$ cat config.mk
export PLATFORM = asap7
export DESIGN_NAME = ps2_scan_receiver
export DESIGN_NICKNAME = d
export VERILOG_FILES = /design/src/rtl/ps2_pkg.sv /design/src/rtl/ps2_sync_fifo.sv /design/src/rtl/ps2_scan_receiver.sv
export SDC_FILE = /design/constraint.sdc
export NUM_CORES = 1
export LEC_CHECK = 0
export BUFFER_PORTS_ARGS = -buffer_cell BUFx4_ASAP7_75t_R
export CORE_MARGIN = 0.5
export CORE_UTILIZATION = 62
export CORNER = BC
export DETAILED_ROUTE_END_ITERATION = 6
export PLACE_DENSITY = 0.84
export REMOVE_ABC_BUFFERS = 1
export SYNTH_ARGS = -nofsm -noshare
export SYNTH_HDL_FRONTEND = slang
export SYNTH_SLANG_ARGS = --single-unit
export TNS_END_PERCENT = 50
$ cat constraint.sdc
# times in ps, capacitances in fF
create_clock -name clk -period 240 [get_ports clk]
set_input_delay 24 -clock clk [delete_from_list [all_inputs] [get_ports clk]]
set_output_delay 24 -clock clk [all_outputs]
set_load 1 [all_outputs]
$ cat src/rtl/ps2_pkg.sv
// ps2_pkg: shared FSM state type and PS/2 frame constants
package ps2_pkg;
  typedef enum logic [1:0] {IDLE, DATA, PARITY, STOP} ps2_state_t;
  localparam logic [7:0] PS2_EXT_CODE = 8'hE0;
  localparam logic [7:0] PS2_BRK_CODE = 8'hF0;
  localparam int PS2_FRAME_BITS = 11;
endpackage

$ cat src/rtl/ps2_sync_fifo.sv
// ps2_sync_fifo: first-word-fall-through FIFO with sticky overflow on dropped pushes
module ps2_sync_fifo #(
  parameter int DEPTH = 8,
  parameter int WIDTH = 10
) (
  input  logic                       clk,
  input  logic                       rst,
  input  logic                       push,
  input  logic [WIDTH-1:0]           din,
  input  logic                       pop,
  output logic [WIDTH-1:0]           dout,
  output logic                       valid,
  output logic [$clog2(DEPTH):0]     fill,
  output logic                       overflow
);
  localparam int AW = $clog2(DEPTH);
  logic [WIDTH-1:0] mem [DEPTH];
  logic [AW-1:0] wp, rp;
  logic do_push, do_pop, full;
  assign valid = fill != '0;
  assign full = fill == (AW+1)'(DEPTH);
  assign do_pop = pop && valid;
  assign do_push = push && (!full || do_pop);
  assign dout = valid ? mem[rp] : '0;
  always_ff @(posedge clk)
    if (do_push) mem[wp] <= din;
  always_ff @(posedge clk) begin
    if (!rst) begin
      wp <= '0;
      rp <= '0;
      fill <= '0;
      overflow <= 1'b0;
    end else begin
      wp <= wp + AW'(do_push);
      rp <= rp + AW'(do_pop);
      fill <= fill + (AW+1)'(do_push) - (AW+1)'(do_pop);
      overflow <= overflow || (push && full && !do_pop);
    end
  end
endmodule

$ cat src/rtl/ps2_scan_receiver.sv
// ps2_scan_receiver: filtered PS/2 frame receiver feeding a scancode FIFO
// Define PS2_EXT_DECODE_EN to fold E0/F0 prefixes into the ext/brk flags of the next byte.
module ps2_scan_receiver
  import ps2_pkg::*;
#(
  parameter int FILTER_LEN = 8,
  parameter int FIFO_DEPTH = 8,
  parameter int TIMEOUT_CYCLES = 50000
) (
  input  logic                          clk,
  input  logic                          rst,
  input  logic                          EN,
  input  logic                          ps2d,
  input  logic                          ps2c,
  input  logic                          rd_en,
  output logic [7:0]                    dato,
  output logic                          out_brk,
  output logic                          out_ext,
  output logic                          out_valid,
  output logic                          tick,
  output logic                          correct,
  output logic                          frame_err,
  output logic                          overflow,
  output logic [$clog2(FIFO_DEPTH):0]   fill
);
  localparam int TW = $clog2(TIMEOUT_CYCLES + 1);
  logic [1:0] c_s, d_s;
  logic [FILTER_LEN-1:0] filt;
  logic f_lvl, fe, d;
  ps2_state_t state, state_n;
  logic [2:0] cnt, cnt_n;
  logic [7:0] sh, sh_n, code;
  logic par, par_n, done, bad, timeout, acc, push;
  logic [TW-1:0] tmr, tmr_n;
  logic [9:0] push_data, head;
  assign d = d_s[1];
  always_ff @(posedge clk) begin
    if (!rst) begin
      c_s <= 2'b11;
      d_s <= 2'b11;
      filt <= '1;
      f_lvl <= 1'b1;
      fe <= 1'b0;
    end else begin
      c_s <= {c_s[0], ps2c};
      d_s <= {d_s[0], ps2d};
      filt <= {filt[FILTER_LEN-2:0], c_s[1]};
      f_lvl <= &filt ? 1'b1 : ~|filt ? 1'b0 : f_lvl;
      fe <= f_lvl && ~|filt;
    end
  end
  always_comb begin
    state_n = state;
    cnt_n = cnt;
    sh_n = sh;
    par_n = par;
    done = 1'b0;
    bad = 1'b0;
    timeout = 1'b0;
    tmr_n = (state == IDLE || fe) ? '0 : tmr + 1'b1;
    if (!EN) begin
      state_n = IDLE;
      cnt_n = '0;
    end else if (state != IDLE && !fe && tmr == TW'(TIMEOUT_CYCLES - 1)) begin
      state_n = IDLE;
      cnt_n = '0;
      timeout = 1'b1;
    end else if (fe) begin
      case (state)
        IDLE: begin
          state_n = d ? IDLE : DATA;
          cnt_n = '0;
        end
        DATA: begin
          sh_n = {d, sh[7:1]};
          cnt_n = cnt + 3'd1;
          state_n = cnt == 3'd7 ? PARITY : DATA;
        end
        PARITY: begin
          par_n = d;
          state_n = STOP;
        end
        default: begin
          state_n = IDLE;
          done = d && ^{sh, par};
          bad = !done;
        end
      endcase
    end
  end
  always_ff @(posedge clk) begin
    if (!rst) begin
      state <= IDLE;
      cnt <= '0;
      sh <= '0;
      par <= 1'b0;
      tmr <= '0;
      acc <= 1'b0;
      code <= '0;
      correct <= 1'b1;
      frame_err <= 1'b0;
    end else begin
      state <= state_n;
      cnt <= cnt_n;
      sh <= sh_n;
      par <= par_n;
      tmr <= tmr_n;
      acc <= done;
      code <= done ? sh : code;
      correct <= done ? 1'b1 : bad ? 1'b0 : correct;
      frame_err <= frame_err || bad || timeout;
    end
  end
`ifdef PS2_EXT_DECODE_EN
  logic pend_ext, pend_brk, is_ext, is_brk;
  assign is_ext = code == PS2_EXT_CODE;
  assign is_brk = code == PS2_BRK_CODE;
  assign push = acc && !is_ext && !is_brk;
  assign push_data = {pend_ext, pend_brk, code};
  always_ff @(posedge clk) begin
    if (!rst || push) begin
      pend_ext <= 1'b0;
      pend_brk <= 1'b0;
    end else if (acc) begin
      pend_ext <= pend_ext || is_ext;
      pend_brk <= pend_brk || is_brk;
    end
  end
`else
  assign push = acc;
  assign push_data = {2'b00, code};
`endif
  assign tick = push;
  assign {out_ext, out_brk, dato} = head;
  ps2_sync_fifo #(.DEPTH(FIFO_DEPTH), .WIDTH(10)) u_fifo (
    .clk(clk),
    .rst(rst),
    .push(push),
    .din(push_data),
    .pop(rd_en),
    .dout(head),
    .valid(out_valid),
    .fill(fill),
    .overflow(overflow)
  );
endmodule

==> key figures, run 1 <==
Critical path
  • Crit path launch: u_fifo.rp[0]$_SDFF_PN0_
  • Worst Setup Path Type: register to output port
  • Max FO, Critical Path: 8
  • Max incr delay on CP: 45 ps
  • Slowest cell on crit path: DFFHQNx2
  • CP Launch Type: register
  • Arrival time at the worst endpoint: between 200 and 250 ps
  • FF-to-FF Start: sh[4]$_SDFFE_PN0P_
  • Worst-path cell chain: BUFx6f > BUFx12f > NAND2x1 > OA211x2 > OR3x1 > AND3x1 > BUFx4
  • Crit path required time: 216 ps
  • Crit. End Element: output port

Min path
  • Hold_sp: rst
  • Hold Path Class: primary input to register

Floorplanning
  • Io pins: 25
  • Die H: approximately 13 um
  • Horiz. Die Dim: 12.8 um
  • Initial Util: 0.633
  • Core area: 135 um2
  • Row Count: 43
  • Die Area: approximately 160 um2

Finish
  • Proportion of layout cells with a drive suffix above 1: 0.339
  • Area grow syn2layout: 13.8%
  • Fin util: 0.720
  • Final instance area: 97.4 um2
  • Fin nets: 693
  • ANT cells: 0

Timing
  • Final setup viols: 8
  • Worst Tran Pin Value: 96.8 ps
  • Fmax: approximately 3.9 GHz
  • Fin. Hold Viols: 0
  • Slew Limit Headroom: 0.698
  • RSZ-0062 raised after global routing: true
  • Max-slew violation count: 0
  • Final setup margin: -14.9 ps
  • Final worst path period share: 1.06
  • Fin crit period: between 200 and 300 ps
  • Fin Clk Skew: 4.19 ps
  • Setup TNS: -104 ps

Route
  • Final WL: 1420 um
  • Drt wl/cell: around 1.8 um
  • DRC: 0
  • Post-detailed-route via-to-cell ratio: 7.02
  • Routed Antenna Nets: 0
  • Drt pass-1 iters: 3
  • Vias after detailed routing: 5510
  • 1st-iter DRT viols: 170

Run status
  • Outcome: complete, but fails checks
  • Failing checks: negative setup slack

Synthesis
  • Yosys warnings: 1
  • Synth top area share: 0.443
  • Count leader, synth: DFFHQNx1
  • Cell Area, Synth: between 80 and 90 um2
  • Count of cell types in the netlist: 35
  • Sequential area share after synthesis: 0.443
  • Yosys reg bits: 130
  • Prevailing post-synth register cell: DFFHQNx1
  • Mapped Cells: about 650
  • Area contributors post-synth: DFFHQNx1, NAND2x1, OA211x2
  • Async set-reset flop share out of synthesis: 0
  • Synth Area per Inst: 0.131 um2
  • Synth cell count leaders: DFFHQNx1, NAND2x1, INVx1
  • Largest area contributor in the netlist: DFFHQNx1

Job
  • Max Cap Violations: 0

Clocking
  • Cts bufs inserted: 17
  • CTS root buf: BUFx4
  • TritonCTS clock tree: done
  • Worst-skew pair later-pin latency: 62 ps
  • Maximum root-to-sink buffer count: 2
  • CTS H-tree depth: 4
  • Clk sinks: between 100 and 150
  • Clock Pin Slew Worst Setup and Hold Paths: between 10 and 15 ps

GRT
  • Gr usage total: 0.113
  • Vias in the first global route: 5243
  • Largest net degree at the start of global routing: 36
  • GRT overflow: 0
  • First-pass GRT wire length: 2370 um

Placement
  • Dpl cell area: 89.1 um2
  • # port buffers: 22
  • Routability cong.: 0.555
  • DP HPWL: 981 um

Power
  • Worst vdd ir: 6.96 mV
  • Leak: 0.0718 uW
  • Cell area power density: 24300 nW/um2
layer usage:
layer  routed length, um  GRT usage  vias up
M1                     -          -     2227
M2                   549      0.254     2985
M3                   728      0.233      276
M4                   123     0.0384       22
M5                    21     0.0248        0
M6                     0          0        0
M7                     0          0        -
path summary, 6_finish.rpt:
path | end | slack [ps] | cells past startpoint
setup / recovery | dato[0] | -15 | 7
hold / removal | filt[5]$_SDFF_PN1_ | 2 | 3
setup reg to reg | code[1]$_SDFFE_PN0P_ | 12 | 6
hold reg to reg | filt[0]$_SDFF_PN1_ | 30 | 1
power breakdown:
part	leakage [uW]	switching (uW)	total (uW)	internal, uW
combinational	0.0472	204	487	283
clock	0.00579	337	1030	690
sequential	0.0189	12.0	851	839
area by class of cell:
type	instances	area (um2)
sequential	130	37.9
fill	609	38.0
tie	2	0.0875
tap	86	2.51
timing repair buffer	56	6.17
multi-input combinational	407	41.4
clock buffer	29	5.90
inverter	72	3.16
clock inverter	3	0.248
worst max-delay path, delay by kind of cell, from the launching register on:
kind	cells	cell delay (ps)
AO/OA/AOI/OAI	1	25
flip-flops	1	45
AND/OR/NAND/NOR	3	40
buffers and inverters	3	54
layout by cell type (no fill, tap or decap), types with 3 or more instances in the layout:
cell type	n
AND2x2	30
AND3x1	52
AND4x1	3
AND5x1	3
AO21x1	7
AOI21x1	36
BUFx10	16
BUFx12	3
BUFx12f	4
BUFx2	12
BUFx24	3
BUFx3	17
BUFx4	16
BUFx4f	10
BUFx6f	4
DFFHQNx1	129
INVx1	71
NAND2x1	92
NAND2x2	4
NOR2x1	13
OA211x2	45
OA21x2	35
OAI21x1	3
OAI22x1	8
OR2x2	10
OR3x1	30
OR4x1	5
OR5x1	3
XNOR2x2	10
XOR2x2	3
cells by family after synthesis:
logic type	count (synthesis)	synth area share
AND/OR/NAND/NOR	253	0.266
AO/OA/AOI/OAI	138	0.185
flip-flops	130	0.443
buffers and inverters	116	0.0759
XOR/XNOR	15	0.0284
adder cells (fa/ha/maj)	1	0.00238
other	1	0.000511
flip-flops by register name, indices dropped and copies added (netlist names), 2 cells and up:
register / cells
u_fifo.mem: 64
u_fifo.fill: 4
tmr: 16
d_s: 2
u_fifo.rp: 3
code: 8
sh: 8
u_fifo.wp: 3
cnt: 3
c_s: 2
state: 2
filt: 8
stage by stage:
stage	worst slack (ps)	std cells	total power [uW]	hold WS, ps
finish	-14.9	785	2360	1.70
global route	-21.0	785	2410	2.06
CTS	-15.3	785	2360	2.66
detailed placement	16.7	739	1290	30.9
global placement	22.1	739	1280	30.5
floorplan	-69.9	611	1140	18.8
repair_timing:
action	4_1_cts	5_1_grt
setup endpoints to repair	8	8
hold buffers	8	0
cloned	2	0
resized for setup	16	6
endpoints found under the hold margin	16	0
setup buffers	4	0
pin swaps	32	11
Power figures use the tool's default switching activity.
==> run 2, diff against run 1 <==
Settings changed: MAX_ROUTING_LAYER from default to M5.
==> key figures, run 2 (synthesis results as in run 1) <==
Finish
  • Post-Layout Cell Count: 786 (+0.13%)
  • Area grow syn2layout: 13.1%
  • Fin util: 0.716 (-0.00398)
  • Proportion of layout cells with a drive suffix above 1: 0.336 (-0.00334)
  • Most common cell after layout, fill and taps aside: DFFHQNx1
  • Fillers: 648 (+6.4%)
  • ANT cells: 0 (unchanged)
  • Leading registers by flop count: u_fifo.mem (64), tmr (16)
  • Fin nets: 694 (+0.14%)
  • Largest register FFs: 64 (unchanged)
  • Largest Register: u_fifo.mem
  • Most frequent cells in the layout: DFFHQNx1, NAND2x1, INVx1

Timing
  • Hold slack final: 3.13 ps (+1.43 ps)
  • Fin Clk Skew: 5.39 ps (+1.20 ps)
  • Fin. Hold Viols: 0 (unchanged)
  • Final setup viols: 8 (unchanged)
  • Setup TNS: -131 ps (-26.7 ps)
  • Final setup margin: -18.0 ps (-3.07 ps)
  • Fmax: 3.88 GHz (-1.2%)
  • Worst Tran Pin Value: 99.8 ps (+3.01 ps)
  • Slew Limit Headroom: 0.688 (-0.00941)
  • Max-slew violation count: 0 (unchanged)
  • RSZ-0062 raised after global routing: true
  • Final worst path period share: 1.07 (+0.0128)
  • Fin crit period: 258 ps (+3.07 ps)

Route
  • Routed Antenna Nets: 0 (unchanged)
  • Post-detailed-route via-to-cell ratio: 7.02 (about the same)
  • M3 WL: 767 um (+5.4%)
  • Vias after detailed routing: 5518 (+0.15%)
  • Final WL: 1460 um (+2.7%)
  • 1st-iter DRT viols: 109 (-36%)
  • WL M2: 553 um (+0.73%)
  • Drt pass-1 iters: 4 (+1)
  • DRC: 0 (unchanged)
  • Drt wl/cell: 1.86 um (+2.5%)
  • Routed wl M4: 111 um (-9.8%)

Critical path
  • Crit. End Element: output port
  • Arrival time at the worst endpoint: 234 ps (+3 ps)
  • Max FO, Critical Path: 8 (unchanged)
  • Worst Setup Path Type: register to output port
  • CP Launch Type: register
  • Worst-case reg-to-reg path depth: 6 (unchanged)
  • Crit path required time: 216 ps (about the same)

Power
  • Switching part of the total: 0.254 (+0.0203)
  • Pint: 1700 uW (-5.9%)
  • Logic pwr share: 0.196 (-0.010)
  • Share of power burned in registers: 0.371 (+0.011)
  • Leak: 0.0703 uW (-2.2%)
  • P_sw: 580 uW (+5.0%)
  • Worst vdd ir: 7.59 mV (+9.1%)
  • Cell area power density: 23600 nW/um2 (-2.8%)
  • Clock power share: 0.433 (about the same)

Min path
  • Worst hold stages: 4 (+1)
  • Hold Path Class: primary input to register

Floorplanning
  • Horiz. Die Dim: 12.8 um (unchanged)
  • Initial Util: 0.633 (unchanged)
  • Die Area: 163 um2 (unchanged)
  • Die H: 12.8 um (unchanged)
  • Row Count: 43 (unchanged)
  • Io pins: 25 (unchanged)
  • Core area: 135 um2 (unchanged)

Clocking
  • Clk sinks: 130 (unchanged)
  • Worst-skew pair later-pin latency: 64 ps (+2 ps)
  • Maximum root-to-sink buffer count: 2 (unchanged)
  • Cts bufs inserted: 17 (unchanged)
  • TritonCTS clock tree: done
  • Clock Pin Slew Worst Setup and Hold Paths: 12 ps (about the same)
  • CTS root buf: BUFx4
  • CTS H-tree depth: 4 (unchanged)

Run status
  • Outcome: complete, but fails checks
  • Failing checks: negative setup slack

GRT
  • Vias in the first global route: 5277 (+0.65%)
  • GRT overflow: 0 (unchanged)
  • Largest net degree at the start of global routing: 36 (unchanged)
  • First-pass GRT wire length: 2400 um (+1.3%)
  • Gr usage total: 0.150 (+0.0373)

Placement
  • Post-place setup slack: 19.5 ps (+2.76 ps)
  • DP HPWL: 995 um (+1.4%)
  • Routability cong.: 0.587 (+5.9%)
  • # port buffers: 22 (unchanged)
  • Placed cells: 740 (+0.14%)

Job
  • Max Cap Violations: 0 (unchanged)
==> run 2: cell type report <==
cell class | instances | area, um2 | area share
multi-input combinational | 407 | 41.3 | 0.426
tie | 2 | 0.0875 | 0.000903
tap | 86 | 2.51 | 0.0259
sequential | 130 | 37.9 | 0.391
timing repair buffer | 57 | 5.66 | 0.0584
inverter | 72 | 3.16 | 0.0327
clock inverter | 10 | 1.39 | 0.0143
clock buffer | 22 | 4.91 | 0.0507
==> run 2: path summary, 6_finish.rpt <==
kind                                         startpoint                   end  slack (ps)
worst max-delay path            u_fifo.rp[0]$_SDFF_PN0_               dato[7]         -18
worst max register to register       sh[5]$_SDFFE_PN0P_  code[1]$_SDFFE_PN0P_          12
worst min-delay path                               ps2d     d_s[0]$_SDFF_PN1_           3
worst min register to register        c_s[1]$_SDFF_PN1_    filt[0]$_SDFF_PN1_          28
==> run 2: repair_timing <==
| item | 4_1_cts | 5_1_grt |
|---|---|---|
| setup endpoints to repair | 8 | 8 |
| pin swaps | 4 | 2 |
| hold endpoints to repair | 19 | 6 |
| setup buffers | 3 | 0 |
| resized for setup | 4 | 2 |
| gates cloned | 1 | 0 |
| hold buffers | 9 | 1 |
==> run 2: layer usage <==
layer	track usage	share of wire	up-vias
M7	-	0	-
M6	-	0	0
M5	0.0320	0.018	0
M4	0.0333	0.076	31
M3	0.238	0.53	222
M2	0.260	0.38	3036
M1	-	-	2229
==> run 2: per-stage QoR <==
| stage | instance area (um2) | power (uW) |
|---|---|---|
| 5_1_grt | 96.9 | 2330 |
| 3_5_place_dp | 89.2 | 1290 |
| 2_1_floorplan | 82.3 | 1140 |
| 3_3_place_gp | 89.2 | 1280 |
| 4_1_cts | 96.7 | 2280 |
| 6_report | 96.9 | 2280 |
==> run 2: power groups by stage <==
stage	clock network, uW	registers (uW)	logic [uW]
floorplan	0	923	213
global placement	0	883	402
detailed placement	0	883	405
CTS	992	847	441
global route	1020	847	465
finish	989	847	449
==> run 2: worst max-delay path, stage by stage (launching register included) <==
cell and delay (ps):
DFFHQNx2 41, BUFx6f 18, BUFx6f 16, NAND2x2 5
OA211x2 27, OR3x1 20, OA211x2 28, BUFx6f 13
==> run 3, diff against run 2 <==
Settings changed: CELL_PAD_IN_SITES_DETAIL_PLACEMENT from default to 1, CELL_PAD_IN_SITES_GLOBAL_PLACEMENT from default to 1, CORE_UTILIZATION 62 to 50, CTS_CLUSTER_DIAMETER from default to 8.
==> key figures, run 3 (synthesis results as in run 1) <==
Timing
  • RSZ-0062 raised after global routing: true
  • Final setup margin: -19.9 ps (-1.94 ps)
  • Setup TNS: -130 ps (+1.39 ps)
  • Fin crit period: 260 ps (+1.94 ps)
  • Worst Tran Pin Value: 99.6 ps (-0.208 ps)
  • Final worst path period share: 1.08 (+0.00806)
  • Final setup viols: 8 (unchanged)
  • Fmax: 3.85 GHz (-0.74%)
  • Fin Clk Skew: 5.08 ps (-0.314 ps)
  • Slew Limit Headroom: 0.689 (about the same)
  • Max-slew violation count: 0 (unchanged)
  • Fin. Hold Viols: 0 (unchanged)

Run status
  • Outcome: complete, but fails checks
  • Failing checks: negative setup slack

Power
  • Clock power share: 0.422 (-0.011)
  • Logic pwr share: 0.214 (+0.018)
  • Leak: 0.0720 uW (+2.5%)
  • Cell area power density: 23800 nW/um2 (+1.0%)
  • Worst vdd ir: 7.09 mV (-6.5%)
  • Pint: 1770 uW (+4.0%)
  • P_sw: 558 uW (-3.8%)
  • Switching part of the total: 0.240 (-0.0144)
  • Share of power burned in registers: 0.364 (-0.007)
  • Total Power: 2330 uW (+2.0%)

Route
  • Routed Antenna Nets: 0 (unchanged)
  • DRC: 0 (unchanged)
  • Drt wl/cell: 2.07 um (+11%)
  • Final WL: 1660 um (+14%)
  • Post-detailed-route via-to-cell ratio: 7.08 (+0.85%)
  • Drt pass-1 iters: 3 (-1)
  • Vias after detailed routing: 5685 (+3.0%)
  • 1st-iter DRT viols: 88 (-19%)

Clocking
  • Clock Pin Slew Worst Setup and Hold Paths: 11 ps (about the same)
  • Clk sinks: 130 (unchanged)
  • TritonCTS clock tree: done
  • Maximum root-to-sink buffer count: 2 (unchanged)
  • Worst-skew pair later-pin latency: 63 ps (about the same)
  • CTS root buf: BUFx4
  • Cts bufs inserted: 17 (unchanged)
  • CTS H-tree depth: 4 (unchanged)

Critical path
  • Critical path buffers and inverters: 4 (+1)
  • Worst Setup Path Type: register to output port
  • Crit. End Element: output port
  • Most common cell on crit path: BUFx6f
  • Worst-path cell chain: BUFx6f > BUFx6f > BUFx6f > NAND2x1 > OA211x2 > OR3x1 > AND3x1 > BUFx4f
  • Crit path required time: 216 ps (about the same)
  • CP Launch Type: register
  • Max FO, Critical Path: 7 (-1)
  • Slowest cell on crit path: DFFHQNx2
  • CP top delay family: buffers and inverters
  • Max incr delay on CP: 41 ps (about the same)
  • Register-to-Register Setup Slack: 12 ps (about the same)
  • Arrival time at the worst endpoint: 236 ps (+2 ps)

Finish
  • Proportion of layout cells with a drive suffix above 1: 0.345 (+0.00941)
  • Fin util: 0.580 (-0.135)
  • ANT cells: 0 (unchanged)
  • Fillers: 1146 (+77%)
  • Most common cell after layout, fill and taps aside: DFFHQNx1
  • Fin nets: 701 (+1.0%)
  • Leading registers by flop count: u_fifo.mem (64), tmr (16)
  • Area grow syn2layout: 14.3%
  • Largest Register: u_fifo.mem
  • Post-Layout Cell Count: 803 (+2.2%)
  • Largest register FFs: 64 (unchanged)
  • Most frequent cells in the layout: DFFHQNx1, NAND2x1, INVx1

Min path
  • Hold Path Class: primary input to register

Placement
  • Post-place setup slack: 16.5 ps (-3.01 ps)
  • # port buffers: 22 (unchanged)
  • Placed cells: 751 (+1.5%)
  • DP HPWL: 1110 um (+12%)
  • Routability cong.: 0.571 (-2.8%)

Floorplanning
  • Row Count: 48 (+12%)
  • Die Area: 198 um2 (+22%)
  • Initial Util: 0.508 (-0.125)
  • Io pins: 25 (unchanged)
  • Die H: 14.1 um (+10%)
  • Core area: 169 um2 (+25%)
  • Horiz. Die Dim: 14.1 um (+10%)

GRT
  • Vias in the first global route: 5634 (+6.8%)
  • GRT overflow: 0 (unchanged)
  • Gr usage total: 0.140 (-0.0105)
  • Largest net degree at the start of global routing: 36 (unchanged)
  • First-pass GRT wire length: 2710 um (+13%)

Job
  • Max Cap Violations: 0 (unchanged)
==> run 3: final cells by class <==
class | instances | area (um2) | area share
well taps | 96 | 2.80 | 0.0286
flip-flops and latches | 130 | 37.9 | 0.387
repair buffers | 64 | 6.69 | 0.0684
inverters | 72 | 3.16 | 0.0323
clock buffers | 28 | 5.50 | 0.0562
tie cells | 2 | 0.0875 | 0.000894
multi-input cells | 407 | 41.4 | 0.423
clock inverters | 4 | 0.335 | 0.00343
==> run 3: power groups by stage <==
stage	Combinational [uW]	Sequential [uW]	Clock (uW)
after global placement	391	881	0
after global routing	517	848	1020
after CTS	488	848	990
after floorplan	213	923	0
final	499	848	984
after detailed placement	394	882	0
==> run 3: stage by stage <==
step,hold WS [ps],cell area (um2)
floorplan,18.8,82.3
global placement,30.6,89.4
detailed placement,30.8,89.4
CTS,0.762,97.5
global route,1.68,97.9
finish,5.53,97.9
==> run 3: per-layer routing <==
metal	track usage	up-vias	wire length, um
M1	-	2242	-
M6	-	0	0
M5	0.0247	0	22
M3	0.229	213	864
M7	-	-	0
M4	0.0251	26	104
M2	0.241	3204	671
==> run 3: final timing paths <==
check                          startpoint                   end  cells past startpoint
setup / recovery  u_fifo.rp[0]$_SDFF_PN0_               dato[2]                      8
hold / removal                       ps2c     c_s[0]$_SDFF_PN1_                      4
setup reg to reg       sh[6]$_SDFFE_PN0P_  code[0]$_SDFFE_PN0P_                      6
hold reg to reg         c_s[0]$_SDFF_PN1_     c_s[1]$_SDFF_PN1_                      1
==> run 3: worst reg2reg max path: cells and delay by family (launching register included) <==
family | cells | stage delay, ps
xor gates and xnor gates | 4 | 92
DFF | 1 | 41
AOI/OAI and AO/OA | 1 | 22
and+or+nand+nor | 1 | 58
==> run 3: repair_timing <==
action | in CTS | in global routing
setup buffers | 7 | 0
cloned | 3 | 0
gates resized for setup | 20 | 5
pin swaps | 12 | 14
endpoints found under the hold margin | 17 | 4
hold buffers | 9 | 1
setup endpoints to repair | 8 | 8
